$ cat src/rtl/lfsr_burst_ctrl_pkg.sv
// Shared types and constants for the LFSR burst sequencer.
package lfsr_pkg;

   typedef enum logic [1:0] {IDLE, RUN, DONE} lfsr_ctrl_state_t;

   localparam logic [3:0] DEFAULT_TAPS_4 = 4'b1100;

endpackage

$ cat src/rtl/lfsr_burst_ctrl_if.sv
// Control and bit-stream bundle between the control master, the sequencer and the bit consumer.
interface lfsr_burst_ctrl_if #(
   parameter int W  = 4,
   parameter int LW = 8
);
   logic          seed_load;
   logic [W-1:0]  seed;
   logic          start;
   logic [LW-1:0] len;
   logic          abort;
   logic          bit_valid;
   logic          bit_ready;
   logic          bit_out;
   logic          busy;
   logic          done;

   modport master (
      output seed_load, seed, start, len, abort, bit_ready,
      input  bit_valid, bit_out, busy, done
   );

   modport slave (
      input  seed_load, seed, start, len, abort, bit_ready,
      output bit_valid, bit_out, busy, done
   );
endinterface

$ cat src/rtl/lfsr_burst_ctrl_core.sv
// Fibonacci LFSR state register: async reset to all ones, zero-guarded load, single step.
module lfsr_core
   import lfsr_pkg::*;
#(
   parameter int           W    = 4,
   parameter logic [W-1:0] TAPS = W'(DEFAULT_TAPS_4)
) (
   input  logic         clk,
   input  logic         reset,
   input  logic         load,
   input  logic [W-1:0] load_val,
   input  logic         step,
   output logic [W-1:0] state
);

   always_ff @(posedge clk or posedge reset) begin
      if (reset)
         state <= '1;
      else if (load)
         // An all-zero state would lock the LFSR, so it is replaced by all ones.
         state <= (load_val == '0) ? '1 : load_val;
      else if (step)
         state <= {state[W-2:0], ^(state & TAPS)};
   end

endmodule

$ cat src/rtl/lfsr_burst_ctrl.sv
// Burst sequencer: emits len LFSR bits over valid/ready, advancing only on accepted bits.
module lfsr_burst_ctrl
   import lfsr_pkg::*;
#(
   parameter int           W    = 4,
   parameter logic [W-1:0] TAPS = W'(DEFAULT_TAPS_4),
   parameter int           LW   = 8
) (
   input  logic               clk,
   input  logic               reset,
   lfsr_burst_ctrl_if.slave   bus
);

   lfsr_ctrl_state_t state, state_next;
   logic [LW-1:0]    count;
   logic [W-1:0]     s;
   logic             hs;
   logic             load;

   // Abort wins over a same-cycle handshake, so that bit stays unconsumed.
   assign hs   = (state == RUN) && bus.bit_ready && !bus.abort;
   assign load = (state == IDLE) && bus.seed_load;

   lfsr_core #(.W(W), .TAPS(TAPS)) u_core (
      .clk      (clk),
      .reset    (reset),
      .load     (load),
      .load_val (bus.seed),
      .step     (hs),
      .state    (s)
   );

   always_ff @(posedge clk or posedge reset) begin
      if (reset) state <= IDLE;
      else       state <= state_next;
   end

   always_comb begin
      state_next = state;
      case (state)
         IDLE: if (bus.start) state_next = (bus.len != '0) ? RUN : DONE;
         RUN: begin
            if (bus.abort)                    state_next = IDLE;
            else if (hs && count == LW'(1))   state_next = DONE;
         end
         DONE:    state_next = IDLE;
         default: state_next = IDLE;
      endcase
   end

   always_ff @(posedge clk or posedge reset) begin
      if (reset)
         count <= '0;
      else begin
         case (state)
            IDLE: if (bus.start) count <= bus.len;
            RUN: begin
               if (bus.abort)                count <= '0;
               else if (hs && count != '0)   count <= count - LW'(1);
            end
            default: ;
         endcase
      end
   end

   always_comb begin
      bus.bit_valid = 1'b0;
      bus.busy      = 1'b0;
      bus.done      = 1'b0;
      bus.bit_out   = s[W-1];
      case (state)
         RUN: begin
            bus.bit_valid = 1'b1;
            bus.busy      = 1'b1;
         end
         DONE: begin
            bus.done = 1'b1;
            bus.busy = 1'b1;
         end
         default: ;
      endcase
   end

endmodule

$ cat src/flat_wrapper.sv
// flat-port wrapper written by rule: the top's interface ports become plain ports
module lfsr_burst_ctrl_flat import lfsr_pkg::*;
#(
   parameter int           W    = 4,
   parameter logic [W-1:0] TAPS = W'(DEFAULT_TAPS_4),
   parameter int           LW   = 8
)
  (clk, reset, bus_seed_load, bus_seed, bus_start, bus_len, bus_abort, bus_bit_ready, bus_bit_valid, bus_bit_out, bus_busy, bus_done);
  lfsr_burst_ctrl_if #(.W(W), .LW(LW)) bus_i ();
  input  logic clk;
  input  logic reset;
  input wire logic [$bits(bus_i.seed_load)-1:0] bus_seed_load;
  input wire logic [$bits(bus_i.seed)-1:0] bus_seed;
  input wire logic [$bits(bus_i.start)-1:0] bus_start;
  input wire logic [$bits(bus_i.len)-1:0] bus_len;
  input wire logic [$bits(bus_i.abort)-1:0] bus_abort;
  input wire logic [$bits(bus_i.bit_ready)-1:0] bus_bit_ready;
  output wire logic [$bits(bus_i.bit_valid)-1:0] bus_bit_valid;
  output wire logic [$bits(bus_i.bit_out)-1:0] bus_bit_out;
  output wire logic [$bits(bus_i.busy)-1:0] bus_busy;
  output wire logic [$bits(bus_i.done)-1:0] bus_done;
  assign bus_i.seed_load = bus_seed_load;
  assign bus_i.seed = bus_seed;
  assign bus_i.start = bus_start;
  assign bus_i.len = bus_len;
  assign bus_i.abort = bus_abort;
  assign bus_i.bit_ready = bus_bit_ready;
  assign bus_bit_valid = bus_i.bit_valid;
  assign bus_bit_out = bus_i.bit_out;
  assign bus_busy = bus_i.busy;
  assign bus_done = bus_i.done;
  lfsr_burst_ctrl #(.W(W), .TAPS(TAPS), .LW(LW)) u_core (.clk(clk), .reset(reset), .bus(bus_i));
endmodule
$ cat config.mk
export PLATFORM = asap7
export DESIGN_NAME = lfsr_burst_ctrl_flat
export DESIGN_NICKNAME = d
export VERILOG_FILES = /design/src/rtl/lfsr_burst_ctrl_pkg.sv /design/src/rtl/lfsr_burst_ctrl_if.sv /design/src/rtl/lfsr_burst_ctrl_core.sv /design/src/rtl/lfsr_burst_ctrl.sv /design/src/flat_wrapper.sv
export SDC_FILE = /design/constraint.sdc
export NUM_CORES = 1
export LEC_CHECK = 0
export BUFFER_PORTS_ARGS = -buffer_cell BUFx4_ASAP7_75t_R
export CAP_MARGIN = 30
export CORE_UTILIZATION = 25
export CORNER = TC
export CTS_BUF_LIST = BUFx4_ASAP7_75t_R
export DETAILED_ROUTE_END_ITERATION = 6
export GPL_TIMING_DRIVEN = 0
export PLACE_DENSITY_LB_ADDON = 0.25
export SLEW_MARGIN = 25
export SYNTH_ARGS = -nofsm -noshare
export SYNTH_HDL_FRONTEND = slang
export SYNTH_SLANG_ARGS = --single-unit
export TNS_END_PERCENT = 30
$ cat constraint.sdc
# times in ps, capacitances in fF
create_clock -name clk -period 296 [get_ports clk]
set_clock_uncertainty 5 [all_clocks]
set_input_delay 14.8 -clock clk [delete_from_list [all_inputs] [get_ports clk]]
set_output_delay 14.8 -clock clk [all_outputs]
set_load 2 [all_outputs]
==> impl_metrics.toml <==
[outcome]
status = "finished clean"

[synth]
syn-cell-area_um2 = 13.9
ys_types = 30
postSynthCellCount = 101
seq_area_frac_synth_pct = 38.2
synth_warnings = 1
synth.area.top_cells = "DFFASRHQNx1 38%, AO32x1 11%, INVx1 5.7%"
synth.avg_cell_area_um2 = 0.138
synth_seq_cells = 14
yosysTopAreaCell = "DFFASRHQNx1"
synth_top_area_share_pct = 38.2

[power]
share_seq_of_total_power_pct = 39.7
p_comb_share_pct = 44.2
peakVddDrop_mv = 2.43
totalPowerFinal_mw = 0.238
power_leakage_nw = 11.7
power_switching_mw = 0.0926
internal_power_mw = 0.146
pwr-share-clk_pct = 16.1
p_sw_share_pct = 38.8
p_per_area_mw_per_mm2 = 12600

[setup_path]
end_kind = "output pin"
cp.arrival_ps = 259
crit_type = "reg -> out"
crit_path_frequent_cell = "INVx1"
crit_end = "bus_busy"
cp-startpoint = "u_core.state[0]"
path_max_fanout = 9
cp_slowest_stage_delay_ps = 56
required_ps = 276
path_cells = "BUFx3 > INVx1 > NAND2x2 > INVx1 > OR2x2 > BUFx4"
worst_r2r_path_depth = 5
reg2reg_from = "u_core.count[0]"
regToRegSetupSlack_ps = 19
r2r_end = "u_core.count[6]"
crit_path_start_kind = "flip-flop"
cp_slowest_cell = "DFFASRHQNx1"

[timing]
rsz0062_at_grt = "false"
finalHoldViolations = 0
hold_ws_ps = 3.53
finalMaxSlewViolations = 0
period_share_pct = 94.2
max-slew-margin-rel_pct = 58.2
setup_slack_ps = 17.1
setup_viol = 0
period_needed_ps = 279
timing.fmax_ghz = 3.59
tns_ps = 0
tightest_slew_ps = 134

[floorplanning]
core_um2 = 53.9
ios = 22
start_util_pct = 25.8
num_rows = 27
die_area_um2 = 89.5
die_y_um = 9.46
die_w_um = 9.46

[global_route]
overflow = 0
use_m3_pct = 7.99
grt_use_total_pct = 4.39
grt_pass1_wl_um = 496
use_m4_pct = 1.39
top_usage_layer = "M2"
grt_start_max_net_pins = 15
grtUsagem2_pct = 10.5
grt_pass1_vias = 1096

[cells_and_area]
nets = 161
drive_gt1_share_pct = 33.8
fin_area_um2 = 18.9
antenna_cells = 0
areaGrowthSynthToFinish_pct = 35.5

[placed_design]
dp_hpwl_um = 235
numPortBuffers = 21
globalplace.congestion = 0.499
place_ws_ps = 6.81
placed_cell_area_um2 = 18.2

[clock_tree]
cts_buffers = 3
clock_path_buffers = 2
clkSinkCount = 14
root_buffer = "BUFx4"
clock_latency_ps = 50
tritoncts = "built"
htreeDepth = 1
path_clk_slew_ps = 20

[routing]
drcViolationCount = 0
num_vias = 1236
drtIter0Drc = 26
drt-wirelength-per-cell_um = 1.59
viasPerCell = 6.31
routed_wl_um = 312
firstDrtPassIters = 4
ant_nets = 0

[min_path]
hold_path.class = "in -> reg"

[run]
cap_viol_max_count = 0
==> routing by layer <==
metal | wire length (um) | vias to the layer above
M4 | 27 | 10
M2 | 134 | 697
M6 | 0 | 0
M7 | 0 | -
M5 | 9 | 0
M1 | - | 451
M3 | 140 | 78
==> registers in the layout, summed over array words and instances, names as in the netlist <==
register / cells
u_core.state: 2
u_core.u_core.state: 4
u_core.count: 8
==> power by group through the flow <==
| stage | Sequential (mW) | Combinational, mW | Clock (mW) |
|---|---|---|---|
| floorplan | 0.0932 | 0.0813 | 0 |
| global placement | 0.0955 | 0.103 | 0 |
| detailed placement | 0.0958 | 0.103 | 0 |
| CTS | 0.0945 | 0.104 | 0.0397 |
| global route | 0.0958 | 0.111 | 0.0407 |
| finish | 0.0946 | 0.105 | 0.0385 |
==> worst max-delay path, delay by kind of cell (launching register included) <==
kind | cells | cell delay [ps]
and+or+nand+nor | 2 | 55
buffers and inverters | 4 | 95
DFF | 1 | 56
==> worst min-delay path by stage <==
stage	endpoint	from	depth (start not counted)
6_report	u_core.count[2]	bus_len[2]	3
5_1_grt	u_core.u_core.state[0]	bus_seed[3]	3
4_1_cts	u_core.count[2]	bus_len[2]	3
3_5_place_dp	u_core.count[0]	bus_len[0]	3
3_3_place_gp	u_core.count[0]	bus_len[0]	3
2_1_floorplan	u_core.count[0]	bus_len[0]	2
==> area by class of cell <==
class | count | area (um2)
Fill cell | 276 | 35.1
Multi-Input combinational cell | 66 | 7.67
Sequential cell | 14 | 5.31
Timing Repair Buffer | 24 | 2.38
Tap cell | 54 | 1.57
Inverter | 18 | 0.787
Tie cell | 14 | 0.612
Clock buffer | 3 | 0.306
Buffer | 2 | 0.160
Clock inverter | 1 | 0.0583
==> cell usage in the layout (no fill, tap or decap), types with 3 or more instances in the layout <==
cell / instances
INVx1: 18
BUFx4: 24
DFFASRHQNx1: 14
OA21x2: 4
AO221x1: 3
NAND2x1: 6
NAND3x1: 3
BUFx2: 3
AND3x1: 3
AND2x2: 5
AO32x1: 13
TIEHIx1: 14
==> cells in the mapped netlist <==
master	number
OA21x2	4
NOR3x1	1
NOR2x1	2
AND4x1	2
TIEHIx1	1
AOI22x1	1
AOI221x1	2
OAI22x1	1
NAND3x1	3
OR4x1	2
AO22x2	1
OR2x2	2
AOI211x1	1
AND4x2	1
BUFx3	1
INVx1	18
AO32x1	13
AO21x2	1
BUFx2	1
AOI21x1	2
AND2x2	5
XNOR2x2	1
AO22x1	2
OA211x2	2
AND5x1	2
DFFASRHQNx1	14
AND3x1	3
OR3x1	2
NAND2x1	7
AO221x1	3
==> per-stage QoR <==
step,utilization (%),instances
floorplan,-,114
global placement,33.7,189
detailed placement,33.7,189
CTS,34.7,195
global route,35.0,196
finish,35.0,196
==> cell families (layout without fill, tap and decap cells) <==
kind of cell	count (synthesis)	after routing	synth area share, %
flops	14	14	38.2
other cells	1	14	0.314
compound gates	33	33	30.3
simple gates	32	32	23.3
xor+xnor	1	1	1.15
buf+inv	20	48	6.81
==> repair_timing <==
action,in CTS,in global routing
hold buffers,2,0
gates resized for setup,0,1
endpoints found under the setup margin,0,8
hold endpoints to repair,11,0
setup buffers,0,1
(Power assumes the default switching activity.)
